### src/rtl/key_pkg.sv
// Shared types and constants for the c432 key loader.
package key_pkg;

    localparam int unsigned KEY_WIDTH_DEF = 10;

    // Correct unlock key for the locked c432 netlist (bits 0 and 1 set).
    localparam logic [9:0] C432_KEY = 10'b0000000011;

    typedef enum logic [1:0] {
        IDLE  = 2'd0,
        SHIFT = 2'd1,
        DONE  = 2'd2,
        ERR   = 2'd3
    } state_t;

endpackage

### src/rtl/key_shift_reg.sv
// Serial-to-parallel key capture: LSB-first shift register, beat counter and running parity.
module key_shift_reg
    import key_pkg::*;
#(
    parameter int unsigned KEY_WIDTH = KEY_WIDTH_DEF,
    parameter int unsigned CNT_W     = $clog2(KEY_WIDTH + 1)
) (
    input  logic                 clk,
    input  logic                 rst_n,
    input  logic                 clr,
    input  logic                 shift_en,
    input  logic                 sdata,
    output logic [KEY_WIDTH-1:0] data,
    output logic [CNT_W-1:0]     count,
    output logic                 parity
);

    // Bit lands at the position given by the count of bits already captured.
    always_ff @(posedge clk or negedge rst_n) begin
        if (!rst_n) begin
            data   <= '0;
            count  <= '0;
            parity <= 1'b0;
        end else if (clr) begin
            data   <= '0;
            count  <= '0;
            parity <= 1'b0;
        end else if (shift_en) begin
            for (int unsigned i = 0; i < KEY_WIDTH; i++) begin
                if (count == CNT_W'(i)) begin
                    data[i] <= sdata;
                end
            end
            count  <= count + CNT_W'(1);
            parity <= parity ^ sdata;
        end
    end

endmodule

### src/rtl/key_loader.sv
// Loads the c432 unlock key over a serial valid/ready stream, checks even parity and
// commits it to the key gates; key_out stays zero until a good key is committed.
module key_loader
    import key_pkg::*;
#(
    parameter int unsigned KEY_WIDTH = KEY_WIDTH_DEF,
    parameter int unsigned TIMEOUT   = 255,
    parameter bit          LOCK_ONCE = 1'b1
) (
    input  logic                 clk,
    input  logic                 rst_n,
    input  logic                 load_start,
    input  logic                 key_sdata,
    input  logic                 key_svalid,
    output logic                 key_sready,
    output logic [KEY_WIDTH-1:0] key_out,
    output logic                 key_valid,
    output logic                 busy,
    output logic                 key_err
);

    localparam int unsigned CNT_W = $clog2(KEY_WIDTH + 1);
    localparam int unsigned TO_W  = $clog2(TIMEOUT + 1);

    state_t               state, state_nxt;
    logic [TO_W-1:0]      tcnt, tcnt_nxt;
    logic [KEY_WIDTH-1:0] key_nxt;
    logic                 valid_nxt;
    logic                 err_nxt;
    logic                 clr_c;
    logic                 bit_en_c;
    logic                 full_c;

    logic [KEY_WIDTH-1:0] sr_data;
    logic [CNT_W-1:0]     sr_count;
    logic                 sr_parity;

    key_shift_reg #(
        .KEY_WIDTH (KEY_WIDTH),
        .CNT_W     (CNT_W)
    ) u_shift (
        .clk      (clk),
        .rst_n    (rst_n),
        .clr      (clr_c),
        .shift_en (bit_en_c),
        .sdata    (key_sdata),
        .data     (sr_data),
        .count    (sr_count),
        .parity   (sr_parity)
    );

    assign full_c     = (sr_count == CNT_W'(KEY_WIDTH));
    assign key_sready = (state == SHIFT);
    assign busy       = (state == SHIFT);

    always_ff @(posedge clk or negedge rst_n) begin
        if (!rst_n) begin
            state     <= IDLE;
            tcnt      <= '0;
            key_out   <= '0;
            key_valid <= 1'b0;
            key_err   <= 1'b0;
        end else begin
            state     <= state_nxt;
            tcnt      <= tcnt_nxt;
            key_out   <= key_nxt;
            key_valid <= valid_nxt;
            key_err   <= err_nxt;
        end
    end

    always_comb begin
        state_nxt = state;
        tcnt_nxt  = tcnt;
        key_nxt   = key_out;
        valid_nxt = key_valid;
        err_nxt   = key_err;
        clr_c     = 1'b0;
        bit_en_c  = 1'b0;

        case (state)
            IDLE, ERR: begin
                if (load_start) begin
                    state_nxt = SHIFT;
                    tcnt_nxt  = '0;
                    err_nxt   = 1'b0;
                    clr_c     = 1'b1;
                end
            end
            DONE: begin
                if (load_start && !LOCK_ONCE) begin
                    state_nxt = SHIFT;
                    tcnt_nxt  = '0;
                    err_nxt   = 1'b0;
                    key_nxt   = '0;
                    valid_nxt = 1'b0;
                    clr_c     = 1'b1;
                end
            end
            SHIFT: begin
                // A restart discards any bit offered in the same cycle.
                if (load_start) begin
                    tcnt_nxt = '0;
                    clr_c    = 1'b1;
                end else if (key_svalid) begin
                    tcnt_nxt = '0;
                    if (full_c) begin
                        if (sr_parity ^ key_sdata) begin
                            state_nxt = ERR;
                            err_nxt   = 1'b1;
                            key_nxt   = '0;
                            valid_nxt = 1'b0;
                        end else begin
                            state_nxt = DONE;
                            key_nxt   = sr_data;
                            valid_nxt = 1'b1;
                        end
                    end else begin
                        bit_en_c = 1'b1;
                    end
                end else if (tcnt == TO_W'(TIMEOUT - 1)) begin
                    tcnt_nxt  = TO_W'(TIMEOUT);
                    state_nxt = ERR;
                    err_nxt   = 1'b1;
                    key_nxt   = '0;
                    valid_nxt = 1'b0;
                end else begin
                    tcnt_nxt = tcnt + TO_W'(1);
                end
            end
            default: begin
                state_nxt = IDLE;
            end
        endcase
    end

endmodule
### config.mk
export PLATFORM = asap7
export DESIGN_NAME = key_loader
export DESIGN_NICKNAME = d
export VERILOG_FILES = /design/src/rtl/key_pkg.sv /design/src/rtl/key_shift_reg.sv /design/src/rtl/key_loader.sv
export SDC_FILE = /design/constraint.sdc
export NUM_CORES = 1
export LEC_CHECK = 0
export BUFFER_PORTS_ARGS = -buffer_cell BUFx2_ASAP7_75t_R
export CORE_UTILIZATION = 30
export CORNER = TC
export DETAILED_ROUTE_END_ITERATION = 8
export GPL_TIMING_DRIVEN = 1
export PLACE_DENSITY = 0.5
export SYNTH_ARGS = -nofsm -noshare
export SYNTH_HDL_FRONTEND = slang
export SYNTH_SLANG_ARGS = --single-unit
### constraint.sdc
# times in ps, capacitances in fF
create_clock -name clk -period 280 [get_ports clk]
set_input_delay 14 -clock clk [delete_from_list [all_inputs] [get_ports clk]]
set_output_delay 14 -clock clk [all_outputs]
set_load 5 [all_outputs]
# ---- Word level (Yosys, flattened, before mapping)
# Index checks and enable logic that the tools add are counted.
dict set report totals {
  register_bits 37
  latch_bits 0
  ramBits 0
  romBits 0
  output_inout_bits 14
  word_cells 120
  n_memories 0
}
dict set report op_classes {
  addsub 2
  n_mul 0
  div_mod_pow 0
  magnitude_cmp 0
  n_eq_ne 19
  n_shift 0
  muxes 49
  bitwise 2
  reduce_logical 31
}
# op count
set ops {}
lappend ops {{two-way mux 10 bit} 6}
lappend ops {{two-way mux 8 bit} 4}
lappend ops {{two-way mux 1 bit} 29}
lappend ops {{nonzero test 2 bit} 13}
lappend ops {{AND reduction 2 bit} 11}
lappend ops {{equality test 4 x 3 -> 1 bit (second input constant)} 4}
lappend ops {{case mux 8 bit (2 select lines)} 1}
lappend ops {{equality test 4 bit (second input constant)} 3}
lappend ops {{two-way mux 2 bit} 5}
lappend ops {{inequality test 3 x 2 -> 1 bit (second input constant)} 3}
lappend ops {{adder 8 x 1 -> 8 bit (second input constant)} 1}
lappend ops {{equality test 4 x 2 -> 1 bit (second input constant)} 2}
lappend ops {{equality test 8 bit (second input constant)} 1}
lappend ops {{two-way mux 4 bit} 2}
lappend ops {{AND reduction 6 bit} 1}
lappend ops {{AND reduction 5 bit} 1}
lappend ops {{adder 4 x 1 -> 4 bit (second input constant)} 1}
lappend ops {{equality test 4 x 1 -> 1 bit (second input constant)} 1}
lappend ops {{zero test 4 bit} 1}
lappend ops {{inequality test 2 bit (second input constant)} 2}
lappend ops {{case mux 2 bit (2 select lines)} 1}
lappend ops {{AND reduction 4 bit} 1}
lappend ops {{OR reduction 3 bit} 1}
lappend ops {{equality test 2 x 1 -> 1 bit (second input constant)} 1}
lappend ops {{other kinds (7)} 7}

# ---- Depth between registers and ports, before layout
# Gate-level depths: netlist (run 1).
dict set report depth {
  word_depth 7
  depth_mapped 8
}

# ---- Modules after synthesis
# Synthesis (run 1) repeated with hierarchy kept, for this count alone.
dict set report hier_totals {
  hier_cells 201
  hier_area_um2 29.000
}
# module instances cells_per_inst area_each_um2 seq_area_each_um2
set by_module_without_submodules {}
lappend by_module_without_submodules {key_loader 1 114 17.015 8.340}
lappend by_module_without_submodules {key_shift_reg 1 87 11.985 5.686}

# ---- Worst setup path after synthesis (run 1)
# No wires, ideal clock.
dict set report synth_path {
  path_type {register to register}
  from {reg u_shift.count[2]}
  to {reg key_out[2]}
  setup_time_ps 27.5
  t_arrival_ps 242.4
  required_ps 252.5
  slack_ps 10.0
  path_stages_with_launch 7
  n_path_buf 1
  period_less_slack_ps 270.0
  path_cell_list {DFFASRHQNx1 -> INVx2 -> OR4x2 -> AND2x4 -> OR3x1 -> BUFx6f -> OAI22x1}
}
dict set report synth_via {
  elab_chain_len 3
}
# item line
set synth_lines {}
lappend synth_lines {{start, declared} key_shift_reg.sv:14} ;# output logic [CNT_W-1:0] count,
lappend synth_lines {{start signal, assigned} key_shift_reg.sv:34} ;# count <= count + CNT_W'(1);
lappend synth_lines {{equality test 4 bit} key_loader.sv:52} ;# assign full_c = (sr_count == CNT_W'(KEY_WIDTH));
lappend synth_lines {{inequality test 2 x 1 -> 1 bit (no line)} n/a}
lappend synth_lines {{AND reduction 4 bit (no line)} n/a}
lappend synth_lines {{end signal, assigned} key_loader.sv:66} ;# key_out <= key_nxt;
lappend synth_lines {{end, declared} key_loader.sv:16} ;# output logic [KEY_WIDTH-1:0] key_out,
# Every way passes these cells.
# A chain may end at the register's enable or synchronous reset.

# ---- Worst setup path in the final report (run 1)
dict set report layout_path {
  from {reg state[0]}
  to {reg tcnt[4]}
}
dict set report layout_via {
  elab_chain_len 4
  elab_cells_between_ends 8
  cone_classes {eq/ne (3); mux (1); reduce/logical (4)}
}
# item line
set layout_lines {}
lappend layout_lines {{start, declared} key_loader.sv:25} ;# state_t state, state_nxt;
lappend layout_lines {{start signal, assigned} key_loader.sv:64} ;# state <= state_nxt;
lappend layout_lines {{equality test 2 bit or zero test 2 bit (tied branches)} key_loader.sv:81} ;# case (state)
lappend layout_lines {{OR reduction 2 bit} key_loader.sv:81}
lappend layout_lines {{inequality test 2 bit (no line) or nonzero test 2 bit (tied branches)} n/a}
lappend layout_lines {{AND reduction 2 bit (no line)} n/a}
lappend layout_lines {{end signal, assigned} key_loader.sv:65} ;# tcnt <= tcnt_nxt;
lappend layout_lines {{end, declared} key_loader.sv:26} ;# logic [TO_W-1:0] tcnt, tcnt_nxt;
# Parallel ways exist; a longest one is shown, timed or not.

==> results of run 1 <==
==> layout by cell type, fill, tap and decap left out, types with 4 or more instances in the layout <==
master,n
OR5x1,4
AND3x1,12
OA21x2,13
NOR2x1,7
DFFASRHQNx1,37
INVx1,20
BUFx2,25
OAI21x1,5
TIEHIx1,37
AND4x1,5
AO21x1,9
AND5x1,4
OAI22x1,10
AND2x2,13
AOI21x1,7
BUFx3,10
==> what timing repair did <==
action                                  in CTS  in global routing
endpoints found under the setup margin       0                  3
hold buffers                                 2                  0
hold endpoints to repair                    39                  0
resized for setup                            0                  1
==> through the flow <==
step	power, mW	util (%)
after floorplan	0.270	-
after global placement	0.292	35.9
after detailed placement	0.293	35.9
after CTS	0.381	36.7
after global routing	0.395	36.8
final	0.379	36.8
==> power by group through the flow <==
stage / registers [mW] / logic, mW / clock network, mW
floorplan: 0.136 / 0.134 / 0
global placement: 0.139 / 0.154 / 0
detailed placement: 0.139 / 0.154 / 0
CTS: 0.135 / 0.155 / 0.0911
global route: 0.136 / 0.163 / 0.0966
finish: 0.135 / 0.155 / 0.0894
==> worst max path at each step <==
stage | slack, ps | from | to
detailed placement | 13 | state[0] | u_shift.data[7]
finish | 9 | state[0] | tcnt[4]
global route | 4 | state[0] | key_out[6]
CTS | 6 | state[0] | u_shift.data[7]
floorplan | 10 | u_shift.count[2] | key_out[2]
global placement | 16 | state[1] | u_shift.data[6]
==> logic make-up (layout without fill, tap and decap cells) <==
group / Yosys count / count (layout) / synth area share (%)
simple gates: 62 / 62 / 20.3
compound gates: 50 / 50 / 19.6
flops: 37 / 37 / 47.6
other cells: 1 / 37 / 0.148
xor+xnor: 6 / 6 / 3.26
buf+inv: 38 / 66 / 8.70
fa+ha+maj: 1 / 1 / 0.445
==> final cells by class <==
class / count / area (sq um) / share of cell area, %
Inverter: 25 / 1.22 / 3.47
Sequential cell: 37 / 14.0 / 39.7
Tap cell: 72 / 2.10 / 5.95
Clock buffer: 6 / 0.539 / 1.53
Multi-Input combinational cell: 119 / 12.9 / 36.5
Tie cell: 37 / 1.62 / 4.58
Clock inverter: 2 / 0.160 / 0.454
Timing Repair Buffer: 33 / 2.77 / 7.84
==> registers in the layout, indices dropped and copies added, names as in the netlist <==
signal,cells
u_shift.count,4
key_err,1
u_shift.data,10
key_out,10
u_shift.parity,1
key_valid,1
tcnt,8
state,2
==> routing by layer <==
metal	wire (um)	part of all wire (%)	up-vias
M1	-	-	765
M2	226	43	1085
M3	247	47	74
M4	40	7.6	14
M5	7	1.3	0
M6	0	0	0
M7	0	0	-
==> flow_summary.ini, run 1 <==
[synthesis]
synth_seq_cells = 37
yosysMostFrequentCell = DFFASRHQNx1
synth_cells = 195
synth_top_area_cell = DFFASRHQNx1
yosysSeqAreaShare_pct = 47.6
async_flop_share_pct = 100
ys.flop_type = DFFASRHQNx1
synth_area_sq_um = 29.5
synth_common_cells = DFFASRHQNx1, INVx1, AND2x2, AND3x1, OA21x2
synth_area_per_cell_sq_um = 0.151
synth_cell_types = 37
synthTopCellsByArea = DFFASRHQNx1, OAI22x1, OA21x2
synth_top_area_share_pct = 47.6
yosysWarnings = 1

[worst_setup_path]
worstPathBufferInverterCount = 0
cp.arrival_ps = 311
r2r_slack_ps = 9
crit_family = simple AND/OR/NAND/NOR gates
reg2reg_to = tcnt[4]
crit_path_end_kind = register
required_ps = 320
worstSetupPathDepth = 4
slowest_stage = DFFASRHQNx1
start_kind = register
r2r-start = state[0]
worst_r2r_path_depth = 4
cpPeakStageDelay_ps = 83
criticalPathCategory = register to register
path_cells = MAJx2, OR5x1, XOR2x2, AND2x2
cp_max_fo = 6

[sta]
rsz0062_at_grt = false
clock_skew_ps = 5.40
fmax_mhz = 3700
slew_headroom_pct = 49.1
worstMarginPinSlew_ps = 163
holdWs_ps = -2.39
finalSetupTns_ps = 0
fin_ws_ps = 9.47
hold_viol = 6
slew_violations = 0
fin_crit_ps = 271
setup_violations = 0
finalCritPeriodShare_pct = 96.6

[clocking]
post-cts-setup-buffer-count = 0
clkTransAtPathRegs_ps = 37
cts_tree = done
root_buffer = BUFx2
clock_path_buffers = 2
numCtsBuffers = 5
htree_levels = 2
cts.sinks = 37
clock_latency_ps = 55

[route]
drc = 0
vias = 1938
vias_per_cell = 5.85
ant_nets = 0
routed_wl_um = 523
first_pass_iters = 3
wl_per_cell_um = 1.58
drt_iter0_markers = 59

[die]
die-width_um = 11.9
core_sq_um = 96.1
row_count = 36
ios = 19
die_h_um = 11.9
initial_utilization_pct = 30.7
dieArea_sq_um = 142

[pwr]
peakVddDrop_uv = 2650
p_clk_share_pct = 23.6
comb_power_share_pct = 40.9
powerDensity_mw_per_mm2 = 10700
p_leak_nw = 25.4
seq_power_share_pct = 35.5
p_sw_mw = 0.164
p_sw_share_pct = 43.1
cell_internal_pwr_mw = 0.216

[hold_path]
hold_class = input port to async pin

[run_status]
violations = hold timing
status = complete, but fails checks

[grt]
use_m2_pct = 11.7
grt_pass1_wl_um = 868
grt_use_m4_pct = 1.82
grt_util_m3_pct = 9.21
grt.busiest_layer = M2
grt_max_degree = 38
grt_overflow = 0
grtUsageTotal_pct = 4.86
grt_pass1_vias = 1865

[placed_design]
preCtsSetupSlack_ps = 13.1
port_buffers = 18
numPlacedInstances = 321
place_area_sq_um = 34.5
place_hpwl_um = 384
place_congestion = 0.518

[cells_and_area]
areaGrowthSynthToFinish_pct = 19.7
final_cell_area_sq_um = 35.3
fin_nets = 263
diodes = 0
finalNonFillerCells = 331
fill_cells = 494
final_layout_size_suffix_gt1_share_pct = 34.0

[job]
maxCapViolCount = 0
Power figures use the tool's default switching activity.
==> run 2: changes to the inputs <==
SETUP_SLACK_MARGIN = 30.0   (was default)
TNS_END_PERCENT = 10   (was default)
==> run 2 against run 1 <==
Net effect: the flow still finishes with violations (hold timing); die area stayed put; clock skew hardly changed; clock-buffer cell count grew 1; critical path type unchanged; cell area increased by 5.4%; register-to-register slack improved by 13 ps; clock power is 16% higher; power rose by 12%; largest cell class unchanged; non-clock buffer count rose by 17; flip-flop and latch count stayed put; core utilization grew 2.0 points; critical path depth up 2.
==> flow_summary.ini, run 2 (synthesized netlist as in run 1, its figures left out) <==
[worst_setup_path]
path_cells = INVx4, OR4x2, AND2x4, OR3x1, BUFx6f, OAI22x1
start_kind = register
cp_max_fo = 6
cpPeakStageDelay_ps = 76
crit_path_end_kind = register
slowest_stage = DFFASRHQNx1
required_ps = 314
worstPathBufferInverterCount = 2
crit_family = simple AND/OR/NAND/NOR gates
cp.arrival_ps = 292
criticalPathCategory = register to register

[route]
routed_wl_um = 557
vias = 2042
drt_iter0_markers = 42
first_pass_iters = 2
wl_per_cell_um = 1.60
drc = 0
vias_per_cell = 5.87
ant_nets = 0

[cells_and_area]
fill_cells = 499
areaGrowthSynthToFinish_pct = 26.2
top_regs = key_out (10), u_shift.data (10), tcnt (8)
utilization_pct = 38.7
seq_area_sq_um = 14.0
diodes = 0
fin_nets = 280
final_cell_mix = DFFASRHQNx1, TIEHIx1, BUFx2, BUFx3, INVx1
multiInputGateArea_sq_um = 12.9
finalNonFillerCells = 348
final_layout_size_suffix_gt1_share_pct = 38.0

[placed_design]
place_congestion = 0.503
port_buffers = 18
numPlacedInstances = 323
place_hpwl_um = 377

[die]
die-width_um = 11.9
die_h_um = 11.9
row_count = 36
initial_utilization_pct = 30.7
ios = 19
core_sq_um = 96.1
dieArea_sq_um = 142

[sta]
fmax_mhz = 3890
hold_viol = 4
clock_skew_ps = 5.44
setup_violations = 0
worstMarginPinSlew_ps = 175
finalSetupTns_ps = 0
holdWs_ps = -1.76
rsz0062_at_grt = true
finalCritPeriodShare_pct = 91.8
slew_violations = 0
slew_headroom_pct = 45.3
fin_crit_ps = 257

[grt]
grt_max_degree = 38
grt_overflow = 0
grtUsageTotal_pct = 5.03
grt_pass1_vias = 1876
grt_pass1_wl_um = 906

[pwr]
powerDensity_mw_per_mm2 = 11400
peakVddDrop_uv = 2810
power_mw = 0.425
p_leak_nw = 29.2

[clocking]
root_buffer = BUFx2
cts.sinks = 37
clock_latency_ps = 54
clkTransAtPathRegs_ps = 37
htree_levels = 2
cts_tree = done
numCtsBuffers = 5
clock_path_buffers = 2

[hold_path]
hold_class = input port to async pin

[job]
maxCapViolCount = 0

[run_status]
violations = hold timing
status = complete, but fails checks
-- run 2: cell types whose count changed in the layout (fill, tap and decap cells not counted) --
cell	delta
BUFx10	+2
BUFx2	-1
BUFx3	+14
BUFx6f	+4
BUFx8	-1
INVx3	-1
-- run 2: what timing repair did --
action                                  4_1_cts  5_1_grt
hold buffers                                  1        0
pin swaps                                     6        2
setup buffers                                 9        6
cloned                                        1        0
resized for setup                             6        1
endpoints found under the hold margin        37        0
endpoints found under the setup margin       29       24
-- run 2: per-stage QoR --
stage                     setup slack [ps]  hold WS, ps  instance area [sq um]
after floorplan                       14.0        -7.16                   31.1
after global placement                15.1         50.5                   34.6
after detailed placement              13.5         50.1                   34.6
after CTS                             22.8         3.29                   36.5
after global routing                  15.6         5.59                   37.2
final                                 22.9        -1.76                   37.2
-- run 2: per-layer routing --
layer / track usage [%] / up-vias / wire, um
M3: 9.54 / 75 / 267
M4: 1.71 / 12 / 38
M7: 0 / - / 0
M1: - / 799 / -
M6: 0 / 0 / 0
M5: 1.35 / 0 / 10
M2: 12.1 / 1156 / 241
-- run 2: layout make-up --
type | instances | share of cell area, %
flip-flops and latches | 37 | 37.7
multi-input cells | 119 | 34.6
repair buffers | 50 | 12.1
well taps | 72 | 5.64
tie cells | 37 | 4.35
inverters | 25 | 3.29
clock buffers | 7 | 2.08
clock inverters | 1 | 0.235
-- run 2: worst paths after layout --
path                                  start          endpoint  cells after the start  slack (ps)
setup / recovery           u_shift.count[0]        key_out[0]                      6          23
setup reg to reg           u_shift.count[0]        key_out[0]                      6          23
hold / removal                        rst_n  u_shift.count[2]                      2          -2
hold reg to reg             u_shift.data[1]        key_out[1]                      1          53
max in group asynchronous             rst_n          state[1]                      2         239
min in group clk                  key_sdata   u_shift.data[6]                      3           9
-- run 2: where the power goes --
group / switching (mW) / internal [mW]
registers: 0.0151 / 0.118
clock network: 0.0547 / 0.0497
logic: 0.0984 / 0.0893
-- run 2: worst reg2reg max path, stage by stage (launching register included) --
cell and delay [ps]:
DFFASRHQNx1 76, INVx4 11, OR4x2 45, AND2x4 23, OR3x1 39, BUFx6f 27
OAI22x1 17
==> run 3: changes to the inputs <==
CORE_UTILIZATION = 45   (was 30)
PLACE_DENSITY = 0.68   (was 0.5)
==> run 3 against run 2 <==
Net effect: hold slack improved by 1.7 ps; fmax shrank 1.5%; largest power group unchanged; critical path depth rose by 1; clock skew grew 0.13 ps; final cell count decreased by 4.6%; clock-buffer cell count is 1 higher; core utilization is 19 points higher; critical endpoint is now u_shift.count[1]; the run still ends with hold timing unresolved; highest routed layer unchanged.
==> flow_summary.ini, run 3 (synthesized netlist as in run 1, its figures left out) <==
[worst_setup_path]
r2r-start = u_shift.count[0]
criticalPathCategory = register to register
cp.arrival_ps = 300
crit_family = flip-flops
cp_max_fo = 4
r2r_slack_ps = 19
slowest_stage = DFFASRHQNx1
endpoint = u_shift.count[1]
cpPeakStageDelay_ps = 75
crit_top_cell = BUFx3
worstPathBufferInverterCount = 3
start_kind = register
required_ps = 319
crit_start = u_shift.count[0]
worst_r2r_path_depth = 7
reg2reg_to = u_shift.count[1]
path_cells = INVx4, OR4x2, BUFx3, BUFx3, NAND3x1, AO21x1, AO32x1
crit_path_end_kind = register
worstSetupPathDepth = 7

[pwr]
power_mw = 0.410
powerDensity_mw_per_mm2 = 11300
peakVddDrop_uv = 2550
p_leak_nw = 28.5

[job]
maxCapViolCount = 0

[placed_design]
port_buffers = 18
preCtsSetupSlack_ps = 13.5
place_area_sq_um = 34.2
place_congestion = 0.515
numPlacedInstances = 309
place_hpwl_um = 351

[sta]
worstMarginPinSlew_ps = 165
setup_violations = 0
finalCritPeriodShare_pct = 93.2
fmax_mhz = 3830
clock_skew_ps = 5.57
rsz0062_at_grt = true
slew_violations = 0
finalSetupTns_ps = 0
fin_ws_ps = 19.1
hold_viol = 1
fin_crit_ps = 261
holdWs_ps = -0.0477
slew_headroom_pct = 48.5

[die]
ios = 19
initial_utilization_pct = 46.8
row_count = 29
die-width_um = 10.1
die_h_um = 10.1
core_sq_um = 63.0
dieArea_sq_um = 102

[clocking]
clock_latency_ps = 53
numCtsBuffers = 5
htree_levels = 2
root_buffer = BUFx2
clock_path_buffers = 2
cts.sinks = 37
clkTransAtPathRegs_ps = 35
cts_tree = done

[grt]
grtUsageTotal_pct = 6.60
grt_pass1_vias = 1908
grt_max_degree = 38
grt_overflow = 0
grt_pass1_wl_um = 860

[hold_path]
hold_class = input port to async pin

[cells_and_area]
final_cell_mix = DFFASRHQNx1, TIEHIx1, BUFx2, BUFx3, INVx1
top_regs = key_out (10), u_shift.data (10), tcnt (8)
diodes = 0
final_layout_size_suffix_gt1_share_pct = 37.6
finalNonFillerCells = 332
areaGrowthSynthToFinish_pct = 23.5
final_cell_area_sq_um = 36.4
fin_nets = 278

[route]
drc = 0
ant_nets = 0
drt_iter0_markers = 48
vias_per_cell = 6.20
first_pass_iters = 2
wl_per_cell_um = 1.52
vias = 2058
routed_wl_um = 506

[run_status]
status = complete, but fails checks
violations = hold timing
## run 3: cell types whose count changed in the layout (fill, tap and decap cells not counted)
| cell | previous run | this run |
|---|---|---|
| BUFx2 | 24 | 26 |
| BUFx6f | 7 | 4 |
| INVx4 | 3 | 2 |
## run 3: layout make-up
type	count	area, sq um
repair buffers	48	4.14
clock buffers	8	0.846
fillers	344	26.6
flip-flops and latches	37	14.0
inverters	25	1.22
tie cells	37	1.62
multi-input cells	119	12.9
well taps	58	1.69
## run 3: worst min-delay path by stage
stage          depth (start not counted)   from  slack (ps)          endpoint
5_1_grt                                2  rst_n           2  u_shift.count[2]
4_1_cts                                2  rst_n           1  u_shift.count[3]
6_report                               2  rst_n       -0.05  u_shift.count[3]
2_1_floorplan                          0  rst_n          -7           key_err
3_3_place_gp                           1  rst_n          48  u_shift.count[2]
3_5_place_dp                           1  rst_n          48  u_shift.count[3]
## run 3: report_power, final
group | switching (mW) | leakage [nW] | internal (mW)
registers | 0.0155 | 5.39 | 0.118
clock network | 0.0508 | 1.02 | 0.0515
logic | 0.0955 | 22.1 | 0.0787
## run 3: metrics by stage
stage                     hold WS [ps]  util [%]
after global placement            48.0      54.2
after global routing              2.47      57.8
final                          -0.0477      57.8
after detailed placement          48.2      54.2
after CTS                         1.39      57.4
after floorplan                  -7.16         -
## run 3: routing by layer
metal	routed length [um]	global-route usage, %
M7	0	0
M6	0	0
M3	244	12.5
M5	15	2.49
M2	201	15.5
M4	45	1.91
## run 3: what timing repair did
item	CTS	global route
pin swaps	4	2
resized for setup	3	2
setup buffers	10	2
setup endpoints to repair	26	29
endpoints found under the hold margin	39	0
gates cloned	1	0
hold buffers	2	0
